## src/rtl/ifu_pkg.sv

```systemverilog
// Shared types and constants for the instruction-fetch stage.
// Optional performance counters are enabled with the IFU_PERF_CNT_EN macro.
package ifu_pkg;

  typedef enum logic [1:0] {
    IDLE  = 2'd0,
    FETCH = 2'd1,
    ISSUE = 2'd2
  } state_t;

  localparam int OP_MSB = 31;
  localparam int OP_LSB = 26;
  localparam int FUNC_W = 6;
  localparam int IMM_W  = 16;
  localparam int JTGT_W = 26;

  localparam logic [5:0] OP_RTYPE = 6'b000000;
  localparam logic [5:0] OP_BEQ   = 6'b000100;
  localparam logic [5:0] OP_J     = 6'b000010;

endpackage

```

## src/rtl/ifu_next_pc.sv

```systemverilog
// Combinational next-PC computation for a retiring instruction.
// Jump beats a taken branch; all arithmetic wraps modulo 2^32.
module ifu_next_pc
  import ifu_pkg::*;
(
  input  logic [31:0] pc,
  input  logic [31:0] instr,
  input  logic        Branch,
  input  logic        Jump,
  input  logic        zero,
  output logic [31:0] next_pc
);

  logic [31:0] pc4;
  logic [31:0] br_off;
  logic [31:0] jmp_tgt;

  assign pc4     = pc + 32'd4;
  assign br_off  = {{(32-IMM_W-2){instr[IMM_W-1]}}, instr[IMM_W-1:0], 2'b00};
  assign jmp_tgt = {pc4[31:28], instr[JTGT_W-1:0], 2'b00};

  always_comb begin
    next_pc = pc4;
    if (Jump) begin
      next_pc = jmp_tgt;
    end else if (Branch && zero) begin
      next_pc = pc4 + br_off;
    end
  end

endmodule

```

## src/rtl/ifu_fetch.sv

```systemverilog
// Instruction-fetch stage: req/ack fetch from imem, valid/ready issue to decode.
// Define IFU_PERF_CNT_EN to add the retire_cnt / stall_cnt counter outputs.
module ifu_fetch
  import ifu_pkg::*;
#(
  parameter logic [31:0] RESET_PC = 32'h0000_0000  // must be word-aligned
) (
  input  logic        clk,
  input  logic        rst_n,
  output logic        imem_req,
  output logic [31:0] imem_addr,
  input  logic        imem_ack,
  input  logic [31:0] imem_rdata,
  output logic        instr_valid,
  input  logic        instr_ready,
  output logic [31:0] instr,
  output logic [5:0]  op,
  output logic [5:0]  func,
  output logic [31:0] pc,
  input  logic        Branch,
  input  logic        Jump,
  input  logic        zero
`ifdef IFU_PERF_CNT_EN
  ,
  output logic [31:0] retire_cnt,
  output logic [31:0] stall_cnt
`endif
);

  state_t      state_reg, state_next;
  logic [31:0] pc_reg, pc_next;
  logic [31:0] instr_reg, instr_next;
  logic        req_reg, req_next;
  logic        valid_reg, valid_next;
  logic [31:0] npc;

  ifu_next_pc u_next_pc (
    .pc      (pc_reg),
    .instr   (instr_reg),
    .Branch  (Branch),
    .Jump    (Jump),
    .zero    (zero),
    .next_pc (npc)
  );

  always_ff @(posedge clk or negedge rst_n) begin
    if (!rst_n) begin
      state_reg <= IDLE;
      pc_reg    <= RESET_PC;
      instr_reg <= 32'd0;
      req_reg   <= 1'b0;
      valid_reg <= 1'b0;
    end else begin
      state_reg <= state_next;
      pc_reg    <= pc_next;
      instr_reg <= instr_next;
      req_reg   <= req_next;
      valid_reg <= valid_next;
    end
  end

  always_comb begin
    state_next = state_reg;
    pc_next    = pc_reg;
    instr_next = instr_reg;
    req_next   = req_reg;
    valid_next = valid_reg;
    case (state_reg)
      IDLE: begin
        state_next = FETCH;
        req_next   = 1'b1;
      end
      FETCH: begin
        if (imem_ack) begin
          instr_next = imem_rdata;
          req_next   = 1'b0;
          valid_next = 1'b1;
          state_next = ISSUE;
        end
      end
      ISSUE: begin
        // Feedback is only consulted here, in the retire cycle.
        if (instr_ready) begin
          pc_next    = npc;
          valid_next = 1'b0;
          req_next   = 1'b1;
          state_next = FETCH;
        end
      end
      default: begin
        state_next = IDLE;
        req_next   = 1'b0;
        valid_next = 1'b0;
      end
    endcase
  end

  assign imem_req    = req_reg;
  assign imem_addr   = pc_reg;
  assign instr_valid = valid_reg;
  assign instr       = instr_reg;
  assign pc          = pc_reg;
  assign op          = instr_reg[OP_MSB:OP_LSB];
  assign func        = instr_reg[FUNC_W-1:0];

`ifdef IFU_PERF_CNT_EN
  logic retire;
  logic stall;

  assign retire = (state_reg == ISSUE) && instr_ready;
  assign stall  = ((state_reg == FETCH) && !imem_ack) ||
                  ((state_reg == ISSUE) && !instr_ready);

  always_ff @(posedge clk or negedge rst_n) begin
    if (!rst_n) begin
      retire_cnt <= 32'd0;
      stall_cnt  <= 32'd0;
    end else begin
      if (retire) retire_cnt <= retire_cnt + 32'd1;
      if (stall)  stall_cnt  <= stall_cnt + 32'd1;
    end
  end
`endif

endmodule

```

## config.mk

```make
export PLATFORM = ihp-sg13g2
export DESIGN_NAME = ifu_fetch
export DESIGN_NICKNAME = d
export VERILOG_FILES = /design/src/rtl/ifu_pkg.sv /design/src/rtl/ifu_next_pc.sv /design/src/rtl/ifu_fetch.sv
export SDC_FILE = /design/constraint.sdc
export NUM_CORES = 1
export LEC_CHECK = 0
export BUFFER_PORTS_ARGS = -buffer_cell sg13g2_buf_2
export CAP_MARGIN = 0
export CORE_ASPECT_RATIO = 1.1
export CORE_MARGIN = 20
export CORE_UTILIZATION = 62
export CTS_CLUSTER_SIZE = 7
export DETAILED_ROUTE_END_ITERATION = 7
export GPL_TIMING_DRIVEN = 0
export PLACE_DENSITY = 0.89
export SLEW_MARGIN = 10
export SYNTH_ARGS = -nofsm -noshare
export SYNTH_HDL_FRONTEND = slang
export SYNTH_SLANG_ARGS = --single-unit
```

## constraint.sdc

```tcl
create_clock -name clk -period 7.42 [get_ports clk]
set_clock_uncertainty 0.1 [all_clocks]
set_input_delay 1.484 -clock clk [delete_from_list [all_inputs] [get_ports clk]]
set_output_delay 1.484 -clock clk [all_outputs]
set_load 0.01 [all_outputs]
```

==> results of run 1 <==
-- logic make-up after synthesis --
| kind of cell | share of synthesized area |
|---|---|
| XOR/XNOR | 0.0469 |
| AND/OR/NAND/NOR | 0.278 |
| buffers and inverters | 0.124 |
| flip-flops | 0.294 |
| AO/OA/AOI/OAI | 0.163 |
| other | 0.000670 |
| multiplexers | 0.0938 |
-- per-stage QoR --
stage | cells | power (mW) | utilization | setup slack (ns) | hold slack (ns)
floorplan | 838 | 1.63 | - | 4.82 | 0.193
global placement | 981 | 1.99 | 0.730 | 4.37 | 0.185
detailed placement | 1041 | 2.07 | 0.757 | 3.98 | 0.186
CTS | 1073 | 2.36 | 0.785 | 3.92 | 0.198
global route | 1073 | 2.52 | 0.785 | 3.60 | 0.225
finish | 1073 | 2.37 | 0.785 | 3.85 | 0.195
-- synth_stat cells --
| cell type | instances | area share |
|---|---|---|
| tielo | 1 | 0.00067 |
| and2_1 | 27 | 0.023 |
| nand3b_1 | 8 | 0.0094 |
| dfrbpq_1 | 65 | 0.29 |
| nand2_2 | 2 | 0.0020 |
| or2_1 | 5 | 0.0042 |
| buf_8 | 5 | 0.011 |
| a22oi_1 | 25 | 0.025 |
| nor3_1 | 34 | 0.028 |
| a21oi_1 | 36 | 0.030 |
| a21oi_2 | 4 | 0.0054 |
| buf_16 | 1 | 0.0042 |
| mux2_1 | 56 | 0.094 |
| or4_1 | 3 | 0.0040 |
| buf_2 | 12 | 0.010 |
| nor2b_1 | 7 | 0.0059 |
| o21ai_1 | 89 | 0.075 |
| a21o_1 | 7 | 0.0082 |
| nor2_1 | 72 | 0.048 |
| nand4_1 | 20 | 0.020 |
| inv_1 | 31 | 0.016 |
| nor4_2 | 2 | 0.0040 |
| nand2b_1 | 15 | 0.013 |
| and4_1 | 6 | 0.0080 |
| nand2_1 | 74 | 0.050 |
| buf_4 | 9 | 0.012 |
| and3_1 | 9 | 0.011 |
| a221oi_1 | 15 | 0.020 |
| xnor2_1 | 26 | 0.035 |
| nand3_1 | 39 | 0.033 |
| buf_1 | 106 | 0.071 |
| xor2_1 | 9 | 0.012 |
| nor4_1 | 14 | 0.014 |
| or3_1 | 1 | 0.0012 |
-- per-layer routing --
layer	part of all wire	wire, um
Metal3	0.42	12100
Metal5	0.00086	25
Metal4	0.095	2750
Metal2	0.49	14200
-- cell type report --
cell class	instances	area, um^2
Clock buffer	17	392
Tie cell	4	29.0
Timing Repair Buffer	203	1730
Sequential cell	65	3180
Clock inverter	15	81.6
Buffer	133	1170
Inverter	31	169
Fill cell	775	3580
Multi-Input combinational cell	605	6300
-- how the worst max path moves through the flow --
stage / start / cells past startpoint / slack [ns] / end
floorplan: zero / 7 / 4.82 / imem_addr[30]
global placement: zero / 9 / 4.37 / imem_addr[11]
detailed placement: imem_addr[2] / 23 / 3.98 / imem_addr[24]
CTS: imem_addr[2] / 23 / 3.92 / imem_addr[24]
global route: imem_addr[3] / 23 / 3.60 / imem_addr[24]
finish: imem_addr[3] / 23 / 3.85 / imem_addr[24]
-- worst max-delay path: cells and delay by family, from the launching register on --
kind / cells / cell delay, ns
buffers and inverters: 10 / 1.31
AOI/OAI and AO/OA: 4 / 0.51
DFF: 1 / 0.23
muxes: 1 / 0.23
and+or+nand+nor: 8 / 1.06
-- power by group through the flow --
| stage | clock [mW] | combinational, mW | sequential, mW |
|---|---|---|---|
| detailed placement | 0 | 1.30 | 0.769 |
| finish | 0.282 | 1.33 | 0.763 |
| global route | 0.299 | 1.44 | 0.779 |
| CTS | 0.284 | 1.31 | 0.764 |
| global placement | 0 | 1.23 | 0.762 |
| floorplan | 0 | 0.856 | 0.779 |
==> results.sh, run 1 <==
export IMPL_die_area_um2=29700
export IMPL_cp_max_fo=8
export IMPL_core_area_um2=16600
export IMPL_cp_end_kind="register"
export IMPL_cp_common_cell="buf_1"
export IMPL_vias_per_cell=6.41
export IMPL_rr_endpoint="imem_addr[24]"
export IMPL_die_w_um=166
export IMPL_clk_pin_slew_ns=0.03
export IMPL_worstHoldStart="imem_addr[31]"
export IMPL_antenna_found_initial=0
export IMPL_use_metal4=0.00875
export IMPL_ctsHoldBuffers=0
export IMPL_seqPwrFrac=0.322
export IMPL_synth_distinct_cells=34
export IMPL_gp_congestion=0.549
export IMPL_syn_inst=835
export IMPL_syn2layout_area_growth_pct=20.6
export IMPL_ant_nets=0
export IMPL_required_ns=7.51
export IMPL_die_h_um=179
export IMPL_cts_sinks=65
export IMPL_max_cap_viol_count=0
export IMPL_cts_tree="built"
export IMPL_critical_path_class="reg -> reg"
export IMPL_cts_made_buffers=17
export IMPL_power_leakage_nw=305
export IMPL_setup_viol=0
export IMPL_fanout_violations=1
export IMPL_final_layout_size_suffix_gt1_frac=0.182
export IMPL_r2r_start="imem_addr[3]"
export IMPL_metal2_usage=0.348
export IMPL_ctsResizeCount=0
export IMPL_grt_pass1_wl_mm=44.9
export IMPL_slowest_delay_ns=0.23
export IMPL_grt_max_degree=17
export IMPL_violations="fanout limit"
export IMPL_grt_busiest_layer="Metal2"
export IMPL_combinationalPowerShare=0.559
export IMPL_grt_util_all_layers=0.131
export IMPL_fin_area_um2=13100
export IMPL_ys_seq_area_frac=0.294
export IMPL_dpl_instance_area_um2=12600
export IMPL_cts_root_buf="buf_4"
export IMPL_cp_cell_sequence="buf_8 -> buf_1 -> nand3_1 -> buf_4 -> buf_1 -> o21ai_1 -> nand2_2 -> buf_1 -> o21ai_1 -> nand4_1 -> buf_4 -> o21ai_1 -> buf_2 -> nor4_1 -> or4_1 -> buf_4 -> a21oi_2 -> buf_8 -> buf_1 -> mux2_1 -> nand3b_1 -> and4_1 -> nor4_2"
export IMPL_synth_area_um2=10800
export IMPL_internal_power_mw=1.45
export IMPL_tightest_slew_ns=0.405
export IMPL_h_tree_depth=4
export IMPL_initial_utilization=0.651
export IMPL_insertion_delay_ns=0.33
export IMPL_reg2regPathDepth=23
export IMPL_syn_avg_cell_area_um2=13.0
export IMPL_critPathLaunchType="register"
export IMPL_setup_tns_ns=0
export IMPL_slowest_stage="dfrbpq_1"
export IMPL_run_status="finished with violations"
export IMPL_largest_reg_flops=32
export IMPL_min_period_ns=3.57
export IMPL_p_clk_frac=0.119
export IMPL_ir_drop_mv=3.49
export IMPL_clk_path_buf_depth=2
export IMPL_min_path_type="reg -> reg"
export IMPL_power_density_nw_per_um2=181
export IMPL_final_cell_mix="buf_1 (166), buf_2 (155), o21ai_1 (89), nand2_1 (74), nor2_1 (72)"
export IMPL_grt_ovfl_total=0
export IMPL_drt_iter0_drc=568
export IMPL_swShare=0.389
export IMPL_drcViolationCount=0
export IMPL_io_buffers=143
export IMPL_grt_use_metal3=0.191
export IMPL_num_rows=35
export IMPL_r2r_slack_ns=3.85
export IMPL_diodes=0
export IMPL_grt_pass1_vias=6514
export IMPL_hold_viol=0
export IMPL_drt_wl_total_mm=29.1
export IMPL_dpl_hpwl_mm=23.1
export IMPL_min_to="imem_addr[31]"
export IMPL_hold_path_depth=1
export IMPL_yosys_warnings=1
export IMPL_timing_max_transition_violations_final=0
export IMPL_fmax_mhz=280
export IMPL_slew_headroom=0.838
export IMPL_cts_setup_buffers=0
export IMPL_crit_arrival_ns=3.66
export IMPL_period_share=0.481
export IMPL_wire_per_inst_um=27.1
export IMPL_nets=1099
export IMPL_synth_seq_cells=65
export IMPL_rsz0062_at_grt="no"
export IMPL_layout_commonest_cell="buf_1"
export IMPL_nWellTaps=0
export IMPL_route_vias_total=6876
export IMPL_p_sw_mw=0.923
export IMPL_dr_pass1_iters=5
export IMPL_pin_count=149
Power figures use the tool's default switching activity.
==> inputs of run 2 (changes only) <==
Settings changed: CORE_UTILIZATION 62 to 52, PLACE_DENSITY 0.89 to 0.8.
Clock period 7.42 ns to 3.1 ns, I/O delays scaled along.
==> results.sh, run 2 (synthesis gave the netlist of run 1 again) <==
export IMPL_run_status="finished with violations"
export IMPL_violations="fanout limit"
export IMPL_route_vias_total=6972
export IMPL_grt_pass1_wl_mm=44.9
export IMPL_layout_commonest_cell="buf_1"
export IMPL_die_area_um2=34000
export IMPL_timing_max_transition_violations_final=0
export IMPL_dr_pass1_iters=7
export IMPL_worstHoldStart="instr_valid"
export IMPL_slew_headroom=0.844
export IMPL_grt_max_degree=17
export IMPL_diodes=0
export IMPL_crit_arrival_ns=2.99
export IMPL_min_path_type="reg -> reg"
export IMPL_grt_busiest_layer="Metal2"
export IMPL_use_metal4=0.00936
export IMPL_r2r_start="imem_addr[2]"
export IMPL_fmax_mhz=341
export IMPL_vias_per_cell=6.36
export IMPL_clk_pin_slew_ns=0.03
export IMPL_core_area_um2=20200
export IMPL_cts_made_buffers=17
export IMPL_dpl_hpwl_mm=22.9
export IMPL_metal2_usage=0.300
export IMPL_finalNonFillerCells=1097
export IMPL_final_cell_mix="buf_1 (178), buf_2 (158), o21ai_1 (89), nand2_1 (73), nor2_1 (72)"
export IMPL_drcViolationCount=0
export IMPL_critPathLaunchType="register"
export IMPL_die_w_um=178
export IMPL_ant_nets=0
export IMPL_io_buffers=143
export IMPL_largest_reg_flops=32
export IMPL_r2r_slack_ns=0.17
export IMPL_antenna_found_initial=0
export IMPL_endpoint="imem_addr[23]"
export IMPL_nWellTaps=0
export IMPL_grt_pass1_vias=6532
export IMPL_drt_iter0_drc=660
export IMPL_num_rows=39
export IMPL_power_leakage_nw=493
export IMPL_cts_sinks=65
export IMPL_rr_endpoint="imem_addr[23]"
export IMPL_ir_drop_mv=10.9
export IMPL_wire_per_inst_um=27.1
export IMPL_grt_use_metal3=0.172
export IMPL_syn2layout_area_growth_pct=26.6
export IMPL_hold_viol=0
export IMPL_nFillCells=1070
export IMPL_cts_tree="built"
export IMPL_crit_start="imem_addr[2]"
export IMPL_max_cap_viol_count=0
export IMPL_h_tree_depth=4
export IMPL_initial_utilization=0.535
export IMPL_reg2regPathDepth=20
export IMPL_required_ns=3.16
export IMPL_ctsHoldBuffers=0
export IMPL_setup_viol=0
export IMPL_power_density_nw_per_um2=457
export IMPL_clk_path_buf_depth=2
export IMPL_insertion_delay_ns=0.29
export IMPL_power_total_mw=6.26
export IMPL_final_layout_size_suffix_gt1_frac=0.195
export IMPL_cp_end_kind="register"
export IMPL_tightest_slew_ns=0.391
export IMPL_pin_count=149
export IMPL_min_period_ns=2.93
export IMPL_nets=1123
export IMPL_drt_wl_total_mm=29.8
export IMPL_gp_congestion=0.547
export IMPL_critical_path_class="reg -> reg"
export IMPL_grt_util_all_layers=0.116
export IMPL_cts_root_buf="buf_8"
export IMPL_fanout_violations=1
export IMPL_dp_cells=1043
export IMPL_holdWs_ns=0.204
export IMPL_cp_max_fo=8
export IMPL_grt_ovfl_total=0
export IMPL_period_share=0.945
export IMPL_die_h_um=191
[run 2: timing repair]
item,4_1_cts,5_1_grt
resized for setup,9,18
setup buffers,2,21
endpoints found under the hold margin,0,0
endpoints found under the setup margin,16,14
pin swaps,2,21
[run 2: worst min path at each step]
stage	end	depth (start not counted)	slack [ns]
after global placement	imem_addr[31]	1	0.18
after global routing	imem_addr[31]	1	0.23
after CTS	instr_valid	2	0.20
final	instr_valid	2	0.20
after floorplan	imem_addr[31]	1	0.19
after detailed placement	imem_addr[31]	1	0.19
[run 2: area by class of cell]
cell class / instances / area [um^2] / share of cell area
multi-input combinational: 605 / 6340 / 0.462
sequential: 65 / 3190 / 0.232
timing repair buffer: 228 / 2010 / 0.146
buffer: 132 / 1160 / 0.0845
clock buffer: 17 / 749 / 0.0546
inverter: 31 / 169 / 0.0123
clock inverter: 15 / 81.6 / 0.00595
tie: 4 / 29.0 / 0.00212
[run 2: layer usage]
layer / vias up / routed length, um
Metal1: 3422 / -
Metal2: 3133 / 14700
Metal3: 402 / 12300
Metal4: 15 / 2680
Metal5: - / 116
[run 2: through the flow]
stage | TNS [ns] | worst slack (ns) | utilization | instance area, um^2
after floorplan | 0 | 0.569 | - | 10900
after global placement | 0 | 0.314 | 0.601 | 12200
after detailed placement | -2.86 | -0.307 | 0.623 | 12600
after CTS | 0 | 0.00601 | 0.666 | 13500
after global routing | -0.0538 | -0.0212 | 0.678 | 13700
final | 0 | 0.170 | 0.678 | 13700
[run 2: critical path, cell delays in order, from the launching register on]
cell and delay, ns:
dfrbpq_2 0.20, buf_16 0.08, buf_4 0.10, and3_1 0.14, buf_8 0.09, buf_8 0.07
buf_4 0.11, and4_1 0.18, buf_4 0.12, buf_4 0.11, nand3_1 0.12, xnor2_1 0.17
xnor2_1 0.14, and4_2 0.22, nor2b_1 0.10, and3_1 0.15, nor3_1 0.05, o21ai_1 0.14
xor2_1 0.19, a21o_1 0.15, a22oi_1 0.06
[run 2: where the power goes]
part           total [mW]  internal, mW  switching (mW)
Sequential           1.83          1.63           0.197
Clock                1.12         0.785           0.335
Combinational        3.32          1.53            1.78
==> inputs of run 3 (changes only) <==
Settings changed: CORE_UTILIZATION 52 to 53, CTS_BUF_LIST from default to sg13g2_buf_2 sg13g2_buf_4 sg13g2_buf_8, SYNTH_HIERARCHICAL from default to 1.
==> results.sh, run 3 <==
export IMPL_p_clk_frac=0.107
export IMPL_num_rows=39
export IMPL_ant_nets=0
export IMPL_yosys_top_cells_count="buf_1 (92), mux2_1 (87), o21ai_1 (76), dfrbpq_1 (67), nor2_1 (67)"
export IMPL_fin_area_um2=13800
export IMPL_initial_utilization=0.552
export IMPL_combinationalPowerShare=0.577
export IMPL_gp_congestion=0.562
export IMPL_power_total_mw=6.40
export IMPL_period_share=0.955
export IMPL_grt_ovfl_total=0
export IMPL_critPathLaunchType="register"
export IMPL_grt_util_all_layers=0.113
export IMPL_grt_busiest_layer="Metal2"
export IMPL_antenna_found_initial=0
export IMPL_cts_root_buf="buf_8"
export IMPL_dp_cells=1026
export IMPL_synth_area_um2=11300
export IMPL_dpl_worst_slack_ns=-0.231
export IMPL_reg2regPathDepth=15
export IMPL_synth_distinct_cells=38
export IMPL_clk_pin_slew_ns=0.03
export IMPL_crit_arrival_ns=2.97
export IMPL_min_path_type="reg -> reg"
export IMPL_syn2layout_area_growth_pct=21.9
export IMPL_dpl_instance_area_um2=13000
export IMPL_slowest_delay_ns=0.29
export IMPL_route_vias_total=6917
export IMPL_rr_endpoint="imem_addr[11]"
export IMPL_max_cap_viol_count=0
export IMPL_vias_per_cell=6.40
export IMPL_min_period_ns=2.96
export IMPL_power_leakage_nw=503
export IMPL_synth_top_area_share=0.291
export IMPL_grt_pass1_vias=6570
export IMPL_pin_count=149
export IMPL_die_w_um=179
export IMPL_p_sw_mw=2.51
export IMPL_wire_per_inst_um=27.7
export IMPL_run_status="finished with violations"
export IMPL_cp_max_fo=8
export IMPL_grt_pass1_wl_mm=44.5
export IMPL_yosys_warnings=4
export IMPL_final_cell_mix="buf_1 (163), buf_2 (161), mux2_1 (87), o21ai_1 (76)"
export IMPL_diodes=0
export IMPL_violations="fanout limit"
export IMPL_ys_flop_type="dfrbpq_1"
export IMPL_setup_viol=0
export IMPL_tightest_slew_ns=0.515
export IMPL_metal2_usage=0.278
export IMPL_cp_common_cell="a221oi_1"
export IMPL_hold_viol=0
export IMPL_required_ns=3.11
export IMPL_drt_wl_total_mm=29.9
export IMPL_cts_tree="built"
export IMPL_synthTopCellsByArea="dfrbpq_1 (29%), mux2_1 (14%), o21ai_1 (6.1%)"
export IMPL_endpoint="imem_addr[11]"
export IMPL_finalNonFillerCells=1080
export IMPL_nets=1108
export IMPL_drcViolationCount=0
export IMPL_cp_cell_sequence="buf_1 -> buf_1 -> nor2_1 -> a221oi_1 -> nand2_2 -> a221oi_1 -> nand3_1 -> a221oi_1 -> and2_1 -> buf_2 -> nand2_1 -> a221oi_1 -> mux4_1 -> nor2_1 -> mux2_1"
export IMPL_internal_power_mw=3.89
export IMPL_core_area_um2=20500
export IMPL_layout_commonest_cell="buf_1"
export IMPL_drt_iter0_drc=643
export IMPL_die_h_um=193
export IMPL_fmax_mhz=338
export IMPL_grt_use_metal3=0.182
export IMPL_syn_avg_cell_area_um2=13.8
export IMPL_r2r_slack_ns=0.14
export IMPL_power_density_nw_per_um2=465
export IMPL_r2r_start="imem_addr[2]"
export IMPL_die_area_um2=34600
export IMPL_final_layout_size_suffix_gt1_frac=0.201
export IMPL_seqPwrFrac=0.316
export IMPL_clk_path_buf_depth=2
export IMPL_fin_ws_ns=0.139
export IMPL_crit_start="imem_addr[2]"
export IMPL_timing_max_transition_violations_final=0
export IMPL_ys_seq_area_frac=0.291
export IMPL_synth_top_area_cell="dfrbpq_1"
export IMPL_slowest_stage="mux4_1"
export IMPL_ctsHoldBuffers=0
export IMPL_fanout_violations=1
export IMPL_use_metal4=0.00419
export IMPL_nWellTaps=0
export IMPL_swShare=0.392
export IMPL_slew_headroom=0.795
export IMPL_dpl_hpwl_mm=23.1
export IMPL_yosysMostFrequentCell="buf_1"
export IMPL_ir_drop_mv=8.51
export IMPL_setup_tns_ns=0
export IMPL_dr_pass1_iters=5
export IMPL_cts_made_buffers=17
export IMPL_grt_max_degree=17
export IMPL_cts_sinks=67
export IMPL_synth_seq_cells=67
export IMPL_io_buffers=147
export IMPL_insertion_delay_ns=0.23
export IMPL_critical_path_class="reg -> reg"
export IMPL_syn_num_nets=859
export IMPL_h_tree_depth=4
export IMPL_cp_end_kind="register"
export IMPL_syn_inst=820
## run 3: changes by cell type after synthesis, moves of 6 or more
| cell | delta |
|---|---|
| mux2_1 | +31 |
| buf_1 | -14 |
| nand2_1 | -13 |
| o21ai_1 | -13 |
| xnor2_1 | +10 |
| and2_1 | -8 |
| nor3_1 | -8 |
| a221oi_1 | +7 |
| buf_2 | -7 |
| buf_8 | +7 |
| nand3_1 | -7 |
| nand4_1 | -7 |
| buf_4 | -6 |
## run 3: timing repair
action	CTS	global route
resized for setup	4	12
hold endpoints to repair	0	0
setup endpoints to repair	12	18
setup buffers	3	21
pin swaps	3	8
## run 3: power by group through the flow
| stage | Clock (mW) | Combinational, mW | Sequential [mW] |
|---|---|---|---|
| 3_3_place_gp | 0 | 3.34 | 2.05 |
| 6_report | 0.687 | 3.69 | 2.02 |
| 4_1_cts | 0.695 | 3.59 | 2.03 |
| 5_1_grt | 0.732 | 4.00 | 2.08 |
| 2_1_floorplan | 0 | 2.37 | 2.05 |
| 3_5_place_dp | 0 | 3.55 | 2.03 |
## run 3: layout make-up
cell class              count  area [um^2]
multi-input cells         607         6800
fillers                  1065         6690
flip-flops and latches     67         3280
repair buffers            230         1970
plain buffers             112         1050
clock buffers              17          401
inverters                  34          185
clock inverters            13         70.8
## run 3: through the flow
step / hold WS, ns / utilization
global route: 0.244 / 0.673
global placement: 0.192 / 0.617
floorplan: 0.196 / -
finish: 0.215 / 0.673
detailed placement: 0.209 / 0.638
CTS: 0.219 / 0.663
## run 3: kinds of logic after synthesis
kind of cell / share of synthesized area
muxes: 0.149
DFF: 0.291
xor gates and xnor gates: 0.0592
buffers and inverters: 0.109
AOI/OAI and AO/OA: 0.157
and+or+nand+nor: 0.236
## run 3: routing by layer
layer / share of wire / routed length, um / vias to the layer above
Metal1: - / - / 3402
Metal2: 0.48 / 14200 / 3081
Metal5: 0.0052 / 156 / -
Metal4: 0.070 / 2100 / 27
Metal3: 0.45 / 13400 / 407
## run 3: worst min-delay path by stage
stage / from / endpoint / slack (ns) / cells after the start
final: instr_valid / instr_valid / 0.22 / 2
after global routing: instr[27] / instr[27] / 0.24 / 1
after CTS: instr_valid / instr_valid / 0.22 / 2
after detailed placement: instr_valid / instr_valid / 0.21 / 2
after global placement: instr_valid / instr_valid / 0.19 / 2
after floorplan: instr_valid / instr_valid / 0.20 / 2
## run 3: critical path, delay by kind of cell, from the launching register on
| family | cells | cell delay [ns] |
|---|---|---|
| flip-flops | 1 | 0.27 |
| multiplexers | 2 | 0.39 |
| buffers and inverters | 3 | 0.42 |
| AO/OA/AOI/OAI | 4 | 0.93 |
| AND/OR/NAND/NOR | 6 | 0.72 |
